==> config.mk <==
export PLATFORM = asap7
export DESIGN_NAME = frame_deserializer_flat
export DESIGN_NICKNAME = d
export VERILOG_FILES = /design/src/rtl/frame_deserializer_if.sv /design/src/rtl/frame_deserializer.sv /design/src/flat_wrapper.sv
export SDC_FILE = /design/constraint.sdc
export NUM_CORES = 1
export LEC_CHECK = 0
export BUFFER_PORTS_ARGS = -buffer_cell BUFx2_ASAP7_75t_R
export CORE_ASPECT_RATIO = 0.6
export CORE_MARGIN = 1.2
export CORE_UTILIZATION = 45
export CORNER = WC
export CTS_CLUSTER_SIZE = 30
export DETAILED_ROUTE_END_ITERATION = 7
export PLACE_DENSITY_LB_ADDON = 0.12
export SYNTH_ARGS = -nofsm -noshare
export SYNTH_HDL_FRONTEND = slang
export SYNTH_SLANG_ARGS = --single-unit
==> constraint.sdc <==
# times in ps, capacitances in fF
create_clock -name Sampler_CLK -period 849 [get_ports Sampler_CLK]
set_input_delay 84.9 -clock Sampler_CLK [delete_from_list [all_inputs] [get_ports Sampler_CLK]]
set_output_delay 84.9 -clock Sampler_CLK [all_outputs]
set_load 2 [all_outputs]
==> src/rtl/frame_deserializer_if.sv <==
// rtl/frame_deserializer_if.sv - sampler-to-deserializer bit stream and frame result bus
interface frame_deserializer_if #(
    parameter int DATA_WIDTH = 8
);
    logic                  Sampler_sample;
    logic                  Sampler_Sample_Valid;
    logic                  Cfg_par_en;
    logic                  Cfg_par_typ;
    logic [DATA_WIDTH-1:0] Frame_data;
    logic                  Frame_data_valid;
    logic                  Frame_par_err;
    logic                  Frame_stp_err;
    logic                  Frame_busy;

    modport master (
        output Sampler_sample, Sampler_Sample_Valid, Cfg_par_en, Cfg_par_typ,
        input  Frame_data, Frame_data_valid, Frame_par_err, Frame_stp_err, Frame_busy
    );

    modport slave (
        input  Sampler_sample, Sampler_Sample_Valid, Cfg_par_en, Cfg_par_typ,
        output Frame_data, Frame_data_valid, Frame_par_err, Frame_stp_err, Frame_busy
    );
endinterface

==> src/rtl/frame_deserializer.sv <==
// rtl/frame_deserializer.sv - frames voted sampler bits into data words with parity/stop checks
module frame_deserializer #(
    parameter int DATA_WIDTH = 8
) (
    input  logic                 Sampler_CLK,
    input  logic                 Sampler_RST,
    frame_deserializer_if.slave  bus
);
    localparam int CW = $clog2(DATA_WIDTH + 1);
    localparam logic [CW-1:0] LAST_BIT = CW'(DATA_WIDTH - 1);

    typedef enum logic [1:0] {IDLE, DATA, PARITY, STOP} state_t;

    state_t                state;
    state_t                next_state;
    logic [DATA_WIDTH-1:0] shift;
    logic [CW-1:0]         count;
    logic                  par_en;
    logic                  par_typ;
    logic                  par_bit;
    logic [DATA_WIDTH-1:0] data;
    logic                  data_valid;
    logic                  par_err;
    logic                  stp_err;

    logic start;
    logic shift_en;
    logic take_par;
    logic finish;
    logic par_bad;
    logic stp_bad;

    // Parity is checked against the config latched at the start bit, not the live inputs.
    assign par_bad = par_en & (par_bit != ((^shift) ^ par_typ));
    assign stp_bad = ~bus.Sampler_sample;

    // State register; only sampler strobes move it, via next_state.
    always_ff @(posedge Sampler_CLK or negedge Sampler_RST) begin
        if (!Sampler_RST) begin
            state <= IDLE;
        end else begin
            state <= next_state;
        end
    end

    // Next-state decode plus per-strobe action enables.
    always_comb begin
        next_state = state;
        start      = 1'b0;
        shift_en   = 1'b0;
        take_par   = 1'b0;
        finish     = 1'b0;
        if (bus.Sampler_Sample_Valid) begin
            case (state)
                IDLE: begin
                    if (!bus.Sampler_sample) begin
                        start      = 1'b1;
                        next_state = DATA;
                    end
                end
                DATA: begin
                    shift_en = 1'b1;
                    if (count == LAST_BIT) begin
                        next_state = par_en ? PARITY : STOP;
                    end
                end
                PARITY: begin
                    take_par   = 1'b1;
                    next_state = STOP;
                end
                STOP: begin
                    finish     = 1'b1;
                    next_state = IDLE;
                end
                default: next_state = IDLE;
            endcase
        end
    end

    // Datapath: config latch, LSB-first shift, parity capture and registered frame result.
    always_ff @(posedge Sampler_CLK or negedge Sampler_RST) begin
        if (!Sampler_RST) begin
            shift      <= '0;
            count      <= '0;
            par_en     <= 1'b0;
            par_typ    <= 1'b0;
            par_bit    <= 1'b0;
            data       <= '0;
            data_valid <= 1'b0;
            par_err    <= 1'b0;
            stp_err    <= 1'b0;
        end else begin
            data_valid <= 1'b0;
            par_err    <= 1'b0;
            stp_err    <= 1'b0;
            if (start) begin
                count   <= '0;
                par_en  <= bus.Cfg_par_en;
                par_typ <= bus.Cfg_par_typ;
            end
            if (shift_en) begin
                shift <= {bus.Sampler_sample, shift[DATA_WIDTH-1:1]};
                count <= count + CW'(1);
            end
            if (take_par) begin
                par_bit <= bus.Sampler_sample;
            end
            if (finish) begin
                par_err <= par_bad;
                stp_err <= stp_bad;
                if (!par_bad && !stp_bad) begin
                    data       <= shift;
                    data_valid <= 1'b1;
                end
            end
        end
    end

    assign bus.Frame_data       = data;
    assign bus.Frame_data_valid = data_valid;
    assign bus.Frame_par_err    = par_err;
    assign bus.Frame_stp_err    = stp_err;
    assign bus.Frame_busy       = (state != IDLE);
endmodule

==> src/flat_wrapper.sv <==
// flat-port wrapper written by rule: the top's interface ports become plain ports
module frame_deserializer_flat 
#(
    parameter int DATA_WIDTH = 8
)
  (Sampler_CLK, Sampler_RST, bus_Sampler_sample, bus_Sampler_Sample_Valid, bus_Cfg_par_en, bus_Cfg_par_typ, bus_Frame_data, bus_Frame_data_valid, bus_Frame_par_err, bus_Frame_stp_err, bus_Frame_busy);
  frame_deserializer_if #(.DATA_WIDTH(DATA_WIDTH)) bus_i ();
  input  logic Sampler_CLK;
  input  logic Sampler_RST;
  input wire logic [$bits(bus_i.Sampler_sample)-1:0] bus_Sampler_sample;
  input wire logic [$bits(bus_i.Sampler_Sample_Valid)-1:0] bus_Sampler_Sample_Valid;
  input wire logic [$bits(bus_i.Cfg_par_en)-1:0] bus_Cfg_par_en;
  input wire logic [$bits(bus_i.Cfg_par_typ)-1:0] bus_Cfg_par_typ;
  output wire logic [$bits(bus_i.Frame_data)-1:0] bus_Frame_data;
  output wire logic [$bits(bus_i.Frame_data_valid)-1:0] bus_Frame_data_valid;
  output wire logic [$bits(bus_i.Frame_par_err)-1:0] bus_Frame_par_err;
  output wire logic [$bits(bus_i.Frame_stp_err)-1:0] bus_Frame_stp_err;
  output wire logic [$bits(bus_i.Frame_busy)-1:0] bus_Frame_busy;
  assign bus_i.Sampler_sample = bus_Sampler_sample;
  assign bus_i.Sampler_Sample_Valid = bus_Sampler_Sample_Valid;
  assign bus_i.Cfg_par_en = bus_Cfg_par_en;
  assign bus_i.Cfg_par_typ = bus_Cfg_par_typ;
  assign bus_Frame_data = bus_i.Frame_data;
  assign bus_Frame_data_valid = bus_i.Frame_data_valid;
  assign bus_Frame_par_err = bus_i.Frame_par_err;
  assign bus_Frame_stp_err = bus_i.Frame_stp_err;
  assign bus_Frame_busy = bus_i.Frame_busy;
  frame_deserializer #(.DATA_WIDTH(DATA_WIDTH)) u_core (.Sampler_CLK(Sampler_CLK), .Sampler_RST(Sampler_RST), .bus(bus_i));
endmodule
=== After elaboration in Yosys (flattened, before gate mapping) ===
Index checks and enable logic that the tools add are counted.

* Memories kept: 0
* Register bits: 28
* Memory bits (read-only): 0
* RAM bits: 0
* Bits in latches: 0

* Shift operators: 0
* Add/sub/neg operators: 1
* Multipliers: 0
* Mux-type cells: 19
* Divide/modulo/power cells: 0
* Bitwise operators: 3
* Magnitude comparators: 0
* Reductions and logical operators: 8
* Eq/ne operators: 7

{| class="wikitable"
|+ Operator list
! kind !! number
|-
| $mux W1 || 14
|-
| $mux W4 || 2
|-
| $pmux W2 S4 || 1
|-
| $reduce_xor A8 Y1 || 1
|-
| $add A4 B1 Y4 const B || 1
|-
| $eq A2 B2 Y1 const B || 2
|-
| $eq A4 B3 Y1 const B || 1
|-
| $mux W2 || 2
|-
| $reduce_bool A2 Y1 || 2
|-
| $reduce_and A3 Y1 || 1
|-
| $eq A2 B1 Y1 const B || 1
|-
| $logic_not A2 Y1 || 1
|-
| $ne A2 B1 Y1 const B || 1
|-
| $ne A2 B2 Y1 const B || 1
|-
| $reduce_and A2 Y1 || 1
|-
| $and A1 B1 Y1 || 1
|-
| $logic_and A1 B1 Y1 || 1
|-
| $logic_not A1 Y1 || 1
|-
| $ne A1 B1 Y1 || 1
|-
| $not A1 Y1 || 1
|-
| $xor A1 B1 Y1 || 1
|}

=== Depth between registers and ports, before layout ===
Gate-level depths: netlist of the first run.

* Depth after elaboration: 8
* Depth in mapped cells: 7

=== Worst setup path before layout of the first run ===
No wires, ideal clock.

* Path kind: register to register
* Start point: register u_core.shift[6]
* End point: register u_core.data[0] (netlist: u_core.bus.Frame_data[0])
* Slack: 452.6 ps
* Library setup time: 39.3 ps
* Buffers on the path: 1
* Arrival: 357.0 ps
* Stages on the path, launching flop included: 8
* Required time: 809.7 ps
* Cell sequence: DFFASRHQNx1 > XNOR2x1 > XNOR2x1 > XNOR2x1 > XNOR2x1 > OR2x2 > BUFx12f > AOI22x1

* Cells in the longest elaborated chain, start to end: 7

{| class="wikitable"
|+ RTL lines
! item !! RTL line !! text
|-
| from (decl) || frame_deserializer.sv:16 || <nowiki>logic [DATA_WIDTH-1:0] shift;</nowiki>
|-
| from (signal assigned) || frame_deserializer.sv:102 || <nowiki>shift <= {bus.Sampler_sample, shift[DATA_WIDTH-1:1]};</nowiki>
|-
| $reduce_xor A8 Y1 || frame_deserializer.sv:34 || <nowiki>assign par_bad = par_en & (par_bit != ((^shift) ^ par_typ));</nowiki>
|-
| $xor A1 B1 Y1 || frame_deserializer.sv:34 ||
|-
| $ne A1 B1 Y1 || frame_deserializer.sv:34 ||
|-
| $and A1 B1 Y1 || frame_deserializer.sv:34 ||
|-
| $logic_not A1 Y1 || frame_deserializer.sv:111 || <nowiki>if (!par_bad && !stp_bad) begin</nowiki>
|-
| $logic_and A1 B1 Y1 || frame_deserializer.sv:111 ||
|-
| $reduce_and A2 Y1 (no line) || - ||
|-
| to (signal assigned) || frame_deserializer.sv:112 || <nowiki>data <= shift;</nowiki>
|-
| to (decl) || frame_deserializer.sv:21 || <nowiki>logic [DATA_WIDTH-1:0] data;</nowiki>
|}

Every way passes these cells.
A chain may end at the register's enable or synchronous reset.

=== Worst setup path in the final report of the first run ===
* Start point: register u_core.shift[5]
* End point: register u_core.data[6] (netlist: u_core.bus.Frame_data[6])

The elaborated chain is that of the path after synthesis.

==> results by group, run 1 <==
Status
  • Status: completed

Synth
  • Simple-gate share of the synthesized area: 16.19%
  • Main combinational cell family by area after synthesis: compound AO/OA/AOI/OAI gates
  • Compound-Gate Fraction of Synth Area: 18.08%
  • Post-Syn Area: 20.81 um2
  • Xor and xnor area share after synthesis: 7.288%
  • Seq cells post-synth: 28
  • Syn_area_per_cell: 0.1564 um2
  • Post-synth cell types: 23
  • Sequential area share after synthesis: 51.02%
  • Post-synthesis adder-cell area fraction: 0%
  • Cells after Synth: 133
  • Synthesis Warnings: 1

Worst setup path
  • Critical path type: reg -> reg
  • CP cell instances: XNOR2x1 > XNOR2x1 > XNOR2x1 > XNOR2x1 > OAI21x1 > AOI22x1
  • CP Buf/Inv Count: 0
  • FF-to-FF End: u_core.bus.Frame_data[6]$_DFFE_PN0P_
  • RR Startpoint: u_core.shift[5]$_DFFE_PN0P_
  • Arrival @ worst endpoint: 476 ps
  • Critical Path Source: u_core.shift[5]$_DFFE_PN0P_
  • Kind of cell adding the most delay to the critical path: XOR/XNOR gates
  • Max incr delay on CP: 127 ps
  • CP endpoint kind: flip-flop
  • Startpoint Class: flip-flop
  • Critical Path RT: 898 ps
  • Cells on worst reg2reg path: 6
  • Critical Path Slowest Stage Cell: DFFASRHQNx1
  • Worst reg-to-reg setup slack: 422 ps
  • CP max FO: 9
  • Most Frequent Cell on Critical Path: XNOR2x1

Floorplanning
  • IO Pins: 18
  • Die Y: 7.667 um
  • Core area: 42.25 um2
  • Die area: 85.70 um2
  • Die Wd: 11.18 um
  • Core Rows: 18
  • Initial Utilization: 49.24%

STA
  • Worst-Margin Slew: 189.9 ps
  • Setup Total Neg Slack: 0 ps
  • Slew Limit Fails: 0
  • Relative slew slack: 40.66%
  • Setup Viol. Count Final: 0
  • Fin. Hold Viols: 0
  • Fmax: 2.344 GHz
  • RSZ-0062 raised after global routing: no
  • Skew final: 9.855 ps
  • Final Cycle Share: 50.25%
  • Final min period: 426.6 ps

Clock network
  • Post-CTS Setup Inserts: 0
  • CTS Sinks: 28
  • Clock latency on the worst-skew pair: 79 ps
  • Worst-path clk slew: 77 ps
  • Max clock buf depth: 2
  • Max H-tree Level: 1
  • Total clock buffers created by CTS: 3
  • Post-CTS sizing: 0
  • CTS root buf: BUFx2
  • CTS tree: built
  • CTS Hold Buffers Added: 0

Route
  • First-pass iteration count of the detailed router: 2
  • M4 Wirelength: 26 um
  • M2 Wirelength: 134 um
  • DR vias/cell: 5.962
  • Via count: 1,264
  • DRC errors left: 0
  • M3 Wirelength: 142 um
  • DRT antenna net count: 0
  • First DRT Iteration DRCs: 21
  • Routed wire length: 318 um
  • Top layer used by detailed routing: M5
  • Wirelength per Cell: 1.500 um

Global routing
  • First-pass GRT wire length: 530 um
  • Largest net degree at the start of global routing: 29
  • Grt ovf: 0
  • Vias in the first global route: 1,128
  • Overall routing resource usage: 4.857%

Hold path
  • Hold Path Stages: 2
  • Min-Delay Path Class: in -> reg
  • Worst Hold Launch: bus_Sampler_sample
  • Hold Path End: u_core.bus.Frame_stp_err$_DFF_PN0_

Power
  • Max IR drop VDD: 2410 uV
  • Power Density: 6084 mW/mm2
  • Static Leak: 0.2251 uW

Placement
  • DP HPWL: 246 um
  • Gpl congestion: 0.5702
  • I/O Buffers: 17

Finish
  • # diodes: 0
  • Nets@finish: 183
  • Final core occ: 56.66%
  • Area grow syn2layout: 15.06%
  • Share of layout cells above drive strength 1: 27.84%
  • Most frequent cells in the layout: DFFASRHQNx1, TIEHIx1, INVx1, BUFx2, AND2x2
  • # fillers: 234

Job
  • Max_cap viols: 0
## registers in the layout, indices dropped and copies added, names as in the netlist
register,cells
u_core.par_bit,1
u_core.bus.Frame_stp_err,1
u_core.shift,8
u_core.par_typ,1
u_core.bus.Frame_data,8
u_core.count,4
u_core.bus.Frame_data_valid,1
u_core.bus.Frame_par_err,1
u_core.par_en,1
u_core.state,2
## how the worst max path moves through the flow
stage	end	slack, ps	cells after the start
2_1_floorplan	u_core.bus.Frame_data[0]$_DFFE_PN0P_	453	7
3_3_place_gp	u_core.bus.Frame_data[7]$_DFFE_PN0P_	435	6
3_5_place_dp	u_core.bus.Frame_data[4]$_DFFE_PN0P_	429	6
4_1_cts	u_core.bus.Frame_data[4]$_DFFE_PN0P_	421	6
5_1_grt	u_core.bus.Frame_data[4]$_DFFE_PN0P_	404	6
6_report	u_core.bus.Frame_data[6]$_DFFE_PN0P_	422	6
## Yosys cell counts, drive strengths merged
cell | instances | area [um2]
AND2 | 15 | 1.312
AND3 | 4 | 0.3499
AO21 | 9 | 0.7873
AOI21 | 8 | 0.9331
AOI22 | 8 | 1.166
BUF | 5 | 0.6269
DFFASRHQN | 28 | 10.61
INV | 20 | 0.8748
NAND2 | 6 | 0.5249
NOR2 | 7 | 0.7290
OA21 | 4 | 0.4082
OA211 | 1 | 0.1166
OAI21 | 3 | 0.3499
OR2 | 2 | 0.1750
OR3 | 2 | 0.1750
OR4 | 1 | 0.1021
TIEHI | 1 | 0.04374
XNOR2 | 7 | 1.196
XOR2 | 2 | 0.3208
## per-stage QoR
step / worst slack (ps) / std cells / cell area, um2 / total power (uW) / hold slack, ps
floorplan: 452.6 / 160 / 21.99 / 141.8 / 56.65
CTS: 420.7 / 212 / 23.94 / 146.4 / 13.66
global placement: 435.2 / 208 / 23.65 / 133.2 / 81.65
detailed placement: 429.3 / 208 / 23.65 / 134.4 / 82.19
global route: 404.1 / 212 / 23.94 / 152.0 / 10.60
finish: 422.4 / 212 / 23.94 / 145.7 / 13.80
## worst reg2reg max path: stages, from the launching register on
cell	delay, ps
DFFASRHQNx1	127
XNOR2x1	51
XNOR2x1	41
XNOR2x1	39
XNOR2x1	40
OAI21x1	61
AOI22x1	39
## kinds of logic after synthesis
kind of cell	Yosys count
other	1
and+or+nand+nor	37
buffers and inverters	25
DFF	28
xor gates and xnor gates	9
AOI/OAI and AO/OA	33
## layout make-up
cell class                 instances  area, um2  share of cell area (%)
multi-input combinational         79      8.646                   36.11
sequential                        28      10.61                   44.34
timing repair buffer              17      1.239                   5.177
tie                               28      1.225                   5.116
clock inverter                     1    0.07290                  0.3045
inverter                          20     0.8748                   3.654
clock buffer                       3     0.2187                  0.9135
tap                               36      1.050                   4.385
## power by group
| group | internal (uW) | leakage (uW) | total, uW | switching, uW |
|---|---|---|---|---|
| clock network | 3.32 | 0.00389 | 12.7 | 9.34 |
| logic | 33.4 | 0.148 | 76.4 | 42.9 |
| registers | 44.1 | 0.0734 | 56.6 | 12.4 |
| total | 80.8 | 0.225 | 146 | 64.6 |
## routing by layer
layer / global-route usage [%] / vias to the layer above
M6: 0 / 0
M2: 11.55 / 726
M5: 1.893 / 0
M7: 0 / -
M1: - / 473
M3: 8.398 / 51
M4: 2.170 / 14
(Power assumes the default switching activity.)
==> inputs of run 2 (changes only) <==
Clock period 849 ps to 420 ps, I/O delays scaled along.
==> run 2 against run 1 <==
First-iteration DRC count is 100% higher. Sequential cell count stayed put. Global-route usage is 0.45 points higher. Cell area is 5.7% higher. Critical path type unchanged. Critical endpoint is now u_core.bus.Frame_data[0]$_DFFE_PN0P_.
==> results by group, run 2 (synthesized netlist as in run 1, its figures left out) <==
Finish
  • Share of layout cells above drive strength 1: 33.85% (was 27.84%)
  • Most frequent cells in the layout: BUFx2, DFFASRHQNx1, TIEHIx1 (was DFFASRHQNx1, TIEHIx1, INVx1, BUFx2, AND2x2)
  • Nets@finish: 199 (was 183)
  • Area grow syn2layout: 21.58% (was 15.06%)
  • # fillers: 226 (was 234)
  • Multi-input gate area: 8.646 um2 (unchanged)
  • # diodes: 0 (unchanged)
  • Commonest non-fill, non-tap cell in the layout: BUFx2
  • Storage cell area: 10.61 um2 (unchanged)

Worst setup path
  • Startpoint Class: flip-flop (unchanged)
  • Critical Path RT: 477 ps (was 898 ps)
  • Critical Path Slowest Stage Cell: DFFASRHQNx1 (unchanged)
  • FF-to-FF End: u_core.bus.Frame_data[0]$_DFFE_PN0P_ (was u_core.bus.Frame_data[6]$_DFFE_PN0P_)
  • Worst reg-to-reg setup slack: 17 ps (was 422 ps)
  • CP max FO: 9 (unchanged)
  • CP cell instances: XNOR2x1 > XNOR2x1 > XNOR2x1 > XNOR2x1 > OR2x2 > AOI22x1 (was XNOR2x1 > XNOR2x1 > XNOR2x1 > XNOR2x1 > OAI21x1 > AOI22x1)
  • Cells on worst reg2reg path: 6 (unchanged)
  • RR Startpoint: u_core.par_bit$_DFFE_PN0P_ (was u_core.shift[5]$_DFFE_PN0P_)
  • CP endpoint kind: flip-flop (unchanged)
  • Arrival @ worst endpoint: 460 ps (was 476 ps)
  • Most Frequent Cell on Critical Path: XNOR2x1 (unchanged)
  • Max incr delay on CP: 122 ps (was 127 ps)
  • Critical path type: reg -> reg (unchanged)

Clock network
  • Max clock buf depth: 2 (unchanged)
  • Total clock buffers created by CTS: 3 (unchanged)
  • Worst-path clk slew: 72 ps (was 77 ps)
  • CTS Sinks: 28 (unchanged)
  • Clock latency on the worst-skew pair: 77 ps (was 79 ps)
  • Max H-tree Level: 1 (unchanged)
  • Post-CTS sizing: 0 (unchanged)
  • CTS tree: built (unchanged)
  • CTS root buf: BUFx2 (unchanged)

Global routing
  • First-pass GRT wire length: 589 um (was 530 um)
  • Vias in the first global route: 1,259 (was 1,128)
  • Largest net degree at the start of global routing: 29 (unchanged)
  • Grt ovf: 0 (unchanged)
  • Overall routing resource usage: 5.302% (was 4.857%)

STA
  • Final min period: 403.0 ps (was 426.6 ps)
  • Setup Viol. Count Final: 0 (unchanged)
  • RSZ-0062 raised after global routing: no (unchanged)
  • Skew final: 9.062 ps (was 9.855 ps)
  • Setup Total Neg Slack: 0 ps (unchanged)
  • Slew Limit Fails: 0 (unchanged)
  • Worst-Margin Slew: 193.2 ps (was 189.9 ps)
  • Fin. Hold Viols: 0 (unchanged)
  • Fmax: 2.481 GHz (was 2.344 GHz)
  • Relative slew slack: 39.63% (was 40.66%)
  • Final Cycle Share: 95.95% (was 50.25%)

Route
  • Routed wire length: 330 um (was 318 um)
  • M3 Wirelength: 150 um (was 142 um)
  • First DRT Iteration DRCs: 43 (was 21)
  • First-pass iteration count of the detailed router: 3 (was 2)
  • Wirelength per Cell: 1.447 um (was 1.500 um)
  • DRC errors left: 0 (unchanged)
  • M2 Wirelength: 134 um (unchanged)
  • DR vias/cell: 5.846 (was 5.962)
  • DRT antenna net count: 0 (unchanged)
  • M4 Wirelength: 31 um (was 26 um)
  • Via count: 1,333 (was 1,264)
  • Top layer used by detailed routing: M5 (unchanged)

Floorplanning
  • Die area: 85.70 um2 (unchanged)
  • IO Pins: 18 (unchanged)
  • Die Wd: 11.18 um (unchanged)
  • Die Y: 7.667 um (unchanged)
  • Core area: 42.25 um2 (unchanged)
  • Core Rows: 18 (unchanged)
  • Initial Utilization: 49.24% (unchanged)

Power
  • Final Power: 310.0 uW (was 145.7 uW)
  • Max IR drop VDD: 4173 uV (was 2410 uV)
  • Static Leak: 0.2507 uW (was 0.2251 uW)
  • Power Density: 12,260 mW/mm2 (was 6084 mW/mm2)

Hold path
  • Min-Delay Path Class: in -> async (was in -> reg)

Placement
  • DP HPWL: 249 um (was 246 um)
  • I/O Buffers: 17 (unchanged)
  • Gpl congestion: 0.5795 (was 0.5702)

Status
  • Status: completed (unchanged)

Job
  • Max_cap viols: 0 (unchanged)
run 2: final cells by class:
class                           count  area share, %
Tap cell                           36          4.150
Inverter                           20          3.458
Sequential cell                    28          41.96
Multi-Input combinational cell     79          34.18
Clock buffer                        4          1.556
Timing Repair Buffer               33          9.856
Tie cell                           28          4.841
run 2: where the power goes:
| group | internal [uW] | leakage [uW] | switching, uW |
|---|---|---|---|
| Clock | 12.1 | 0.00613 | 17.8 |
| Combinational | 74.9 | 0.171 | 97.6 |
| Sequential | 89.1 | 0.0734 | 18.2 |
| Total | 176 | 0.251 | 134 |
run 2: timing repair:
action / CTS / global route
hold buffers: 5 / 0
endpoints found under the hold margin: 33 / 0
setup buffers: 0 / 2
endpoints found under the setup margin: 0 / 8
run 2: how the worst max path moves through the flow:
stage	startpoint	end	slack [ps]	cells past startpoint
6_report	u_core.par_bit$_DFFE_PN0P_	u_core.bus.Frame_data[0]$_DFFE_PN0P_	17	6
5_1_grt	u_core.par_bit$_DFFE_PN0P_	u_core.bus.Frame_data[1]$_DFFE_PN0P_	0.3	6
4_1_cts	u_core.par_bit$_DFFE_PN0P_	u_core.bus.Frame_data[4]$_DFFE_PN0P_	13	6
3_5_place_dp	u_core.par_bit$_DFFE_PN0P_	u_core.bus.Frame_data[2]$_DFFE_PN0P_	17	6
3_3_place_gp	u_core.par_bit$_DFFE_PN0P_	u_core.bus.Frame_data[5]$_DFFE_PN0P_	24	6
2_1_floorplan	u_core.shift[6]$_DFFE_PN0P_	u_core.bus.Frame_data[0]$_DFFE_PN0P_	24	7
run 2: critical path: cells and delay by family (launching register included):
kind | cells | cell delay (ps)
DFF | 1 | 122
AOI/OAI and AO/OA | 1 | 29
xor gates and xnor gates | 4 | 160
and+or+nand+nor | 1 | 68
run 2: per-stage QoR:
step	hold WS (ps)	cell area (um2)	setup WS (ps)	std cells	utilization, %
after global routing	6.298	25.30	0.3240	228	59.87
final	7.740	25.30	16.99	228	59.87
after floorplan	13.75	21.99	23.64	160	-
after global placement	74.33	24.30	23.95	217	57.52
after detailed placement	75.27	24.30	17.27	217	57.52
after CTS	8.938	25.06	12.53	226	59.32
run 2: layer usage:
metal  global-route usage, %  up-vias
M3                     9.582       61
M6                         0        0
M7                         0        -
M5                     1.844        0
M4                     2.028       13
M1                         -      503
M2                     12.65      756
==> inputs of run 3 (changes only) <==
Settings changed: CORE_UTILIZATION 45 to 58, REMOVE_ABC_BUFFERS from default to 1.
==> run 3 against run 2 <==
Power grew 0.74%. Non-clock buffer count grew 1. Register-to-register slack worse by 6 ps. Setup slack worse by 5.8 ps. Critical path depth did not move. Clock-buffer cell count unchanged. Largest cell class unchanged. Highest routed layer unchanged.
==> results by group, run 3 (synthesized netlist as in run 1, its figures left out) <==
Power
  • Power Density: 12,380 mW/mm2 (was 12,260 mW/mm2)
  • Static Leak: 0.2526 uW (was 0.2507 uW)
  • Reg power frac: 34.5% (was 34.6%)
  • Clock Power Share: 9.5% (was 9.6%)
  • Comb power frac: 56.0% (was 55.7%)
  • Psw: 135.2 uW (was 133.7 uW)
  • Pint: 176.9 uW (was 176.1 uW)
  • Final Power: 312.3 uW (was 310.0 uW)
  • Sw Ratio: 43.28% (was 43.11%)
  • Max IR drop VDD: 4511 uV (was 4173 uV)

Worst setup path
  • Critical Path RT: 468 ps (was 477 ps)
  • Worst reg-to-reg setup slack: 11 ps (was 17 ps)
  • FF-to-FF End: u_core.bus.Frame_data[4]$_DFFE_PN0P_ (was u_core.bus.Frame_data[0]$_DFFE_PN0P_)
  • CP Buf/Inv Count: 0 (unchanged)
  • CP cell instances: XNOR2x1 > XNOR2x1 > XNOR2x1 > XNOR2x1 > OR2x2 > AOI22x1 (unchanged)
  • Kind of cell adding the most delay to the critical path: XOR/XNOR gates (unchanged)
  • Critical Path Slowest Stage Cell: DFFASRHQNx1 (unchanged)
  • Max incr delay on CP: 120 ps (was 122 ps)
  • Critical path type: reg -> reg (unchanged)
  • Cells on worst reg2reg path: 6 (unchanged)
  • CP endpoint kind: flip-flop (unchanged)
  • CP max FO: 9 (unchanged)
  • Most Frequent Cell on Critical Path: XNOR2x1 (unchanged)
  • Arrival @ worst endpoint: 457 ps (was 460 ps)
  • Startpoint Class: flip-flop (unchanged)
  • RR Startpoint: u_core.shift[6]$_DFFE_PN0P_ (was u_core.par_bit$_DFFE_PN0P_)

Finish
  • # diodes: 0 (unchanged)
  • # fillers: 161 (was 226)
  • Nets@finish: 200 (was 199)
  • Most frequent cells in the layout: BUFx2, DFFASRHQNx1, TIEHIx1 (unchanged)
  • Commonest non-fill, non-tap cell in the layout: BUFx2 (unchanged)
  • Share of layout cells above drive strength 1: 34.20% (was 33.85%)
  • Area grow syn2layout: 21.30% (was 21.58%)
  • Multi-input gate area: 8.646 um2 (unchanged)
  • Post-route cell area: 25.24 um2 (was 25.30 um2)
  • Final core occ: 76.19% (was 59.87%)
  • Storage cell area: 10.61 um2 (unchanged)

Clock network
  • Clock latency on the worst-skew pair: 77 ps (about the same)
  • Worst-path clk slew: 72 ps (about the same)
  • Max H-tree Level: 1 (unchanged)
  • Post-CTS sizing: 0 (unchanged)
  • Total clock buffers created by CTS: 3 (unchanged)
  • Max clock buf depth: 2 (unchanged)
  • CTS root buf: BUFx2 (unchanged)
  • CTS Sinks: 28 (unchanged)
  • CTS tree: built (unchanged)

STA
  • Relative slew slack: 43.28% (was 39.63%)
  • Slew Limit Fails: 0 (unchanged)
  • Setup Viol. Count Final: 0 (unchanged)
  • Fmax: 2.446 GHz (was 2.481 GHz)
  • Final Cycle Share: 97.34% (was 95.95%)
  • Fin. Hold Viols: 0 (unchanged)
  • Setup ws final: 11.16 ps (was 16.99 ps)
  • Worst-Margin Slew: 181.5 ps (was 193.2 ps)
  • Final min period: 408.8 ps (was 403.0 ps)
  • Skew final: 10.11 ps (was 9.062 ps)

Global routing
  • Grt ovf: 0 (unchanged)
  • Largest net degree at the start of global routing: 29 (unchanged)
  • Global route hottest layer: M2 (unchanged)
  • First-pass GRT wire length: 573 um (was 589 um)
  • GR Layer Usage M2: 13.19% (was 12.65%)
  • GR Layer Usage M4: 2.471% (was 2.028%)
  • Vias in the first global route: 1,275 (was 1,259)
  • Overall routing resource usage: 6.233% (was 5.302%)
  • Routing usage on M3: 13.09% (was 9.582%)

Route
  • DRT antenna net count: 0 (unchanged)
  • Wirelength per Cell: 1.507 um (was 1.447 um)
  • Routed wire length: 339 um (was 330 um)
  • DRC errors left: 0 (unchanged)
  • First DRT Iteration DRCs: 52 (was 43)
  • First-pass iteration count of the detailed router: 4 (was 3)
  • Via count: 1,335 (was 1,333)
  • DR vias/cell: 5.933 (was 5.846)

Placement
  • I/O Buffers: 17 (unchanged)
  • Pre-CTS setup slack: 18.90 ps (was 17.27 ps)
  • Placed Area: 24.26 um2 (was 24.30 um2)
  • DP HPWL: 255 um (was 249 um)
  • Gpl congestion: 0.5439 (was 0.5795)

Floorplanning
  • Core Rows: 16 (was 18)
  • Die area: 71.32 um2 (was 85.70 um2)
  • Core area: 33.13 um2 (was 42.25 um2)
  • Die Y: 7.039 um (was 7.667 um)
  • Die Wd: 10.13 um (was 11.18 um)
  • Initial Utilization: 62.81% (was 49.24%)
  • IO Pins: 18 (unchanged)

Job
  • Max_cap viols: 0 (unchanged)

Hold path
  • Min-Delay Path Class: in -> async (unchanged)

Status
  • Status: completed (unchanged)
[run 3: routing by layer]
layer	up-vias	wire (um)
M7	-	0
M1	507	-
M2	742	118
M6	0	0
M3	74	175
M5	0	10
M4	12	35
[run 3: power by group through the flow]
stage               Sequential [uW]  Clock (uW)  Combinational [uW]
global placement                109           0                 169
floorplan                       112           0                 136
global route                    110        31.4                 184
finish                          108        29.6                 175
detailed placement              110           0                 172
CTS                             108        30.0                 173
[run 3: layout make-up]
type	instances	share of cell area, %
timing repair buffer	34	10.11
tap	32	3.697
inverter	20	3.466
tie	28	4.853
multi-input combinational	79	34.26
clock buffer	4	1.560
sequential	28	42.06
[run 3: metrics by stage]
step | hold slack, ps | TNS (ps) | instances
after floorplan | 13.75 | 0 | 155
after global placement | 73.06 | 0 | 214
after detailed placement | 73.36 | 0 | 214
after CTS | 6.024 | 0 | 223
after global routing | 8.404 | -1.411 | 225
final | 4.183 | 0 | 225
[run 3: worst max-delay path by stage]
stage / slack [ps] / endpoint / cells past startpoint / startpoint
after floorplan: 22 / u_core.bus.Frame_data[0]$_DFFE_PN0P_ / 6 / u_core.shift[7]$_DFFE_PN0P_
after global placement: 24 / u_core.bus.Frame_data[0]$_DFFE_PN0P_ / 6 / u_core.par_bit$_DFFE_PN0P_
after detailed placement: 19 / u_core.bus.Frame_data[4]$_DFFE_PN0P_ / 6 / u_core.par_bit$_DFFE_PN0P_
after CTS: 4 / u_core.bus.Frame_data[0]$_DFFE_PN0P_ / 6 / u_core.par_bit$_DFFE_PN0P_
after global routing: -1 / u_core.bus.Frame_data[0]$_DFFE_PN0P_ / 6 / u_core.shift[5]$_DFFE_PN0P_
final: 11 / u_core.bus.Frame_data[4]$_DFFE_PN0P_ / 6 / u_core.shift[6]$_DFFE_PN0P_
[run 3: what timing repair did]
item | in CTS | in global routing
hold buffers | 5 | 0
endpoints found under the hold margin | 33 | 0
setup buffers | 0 | 2
endpoints found under the setup margin | 0 | 3
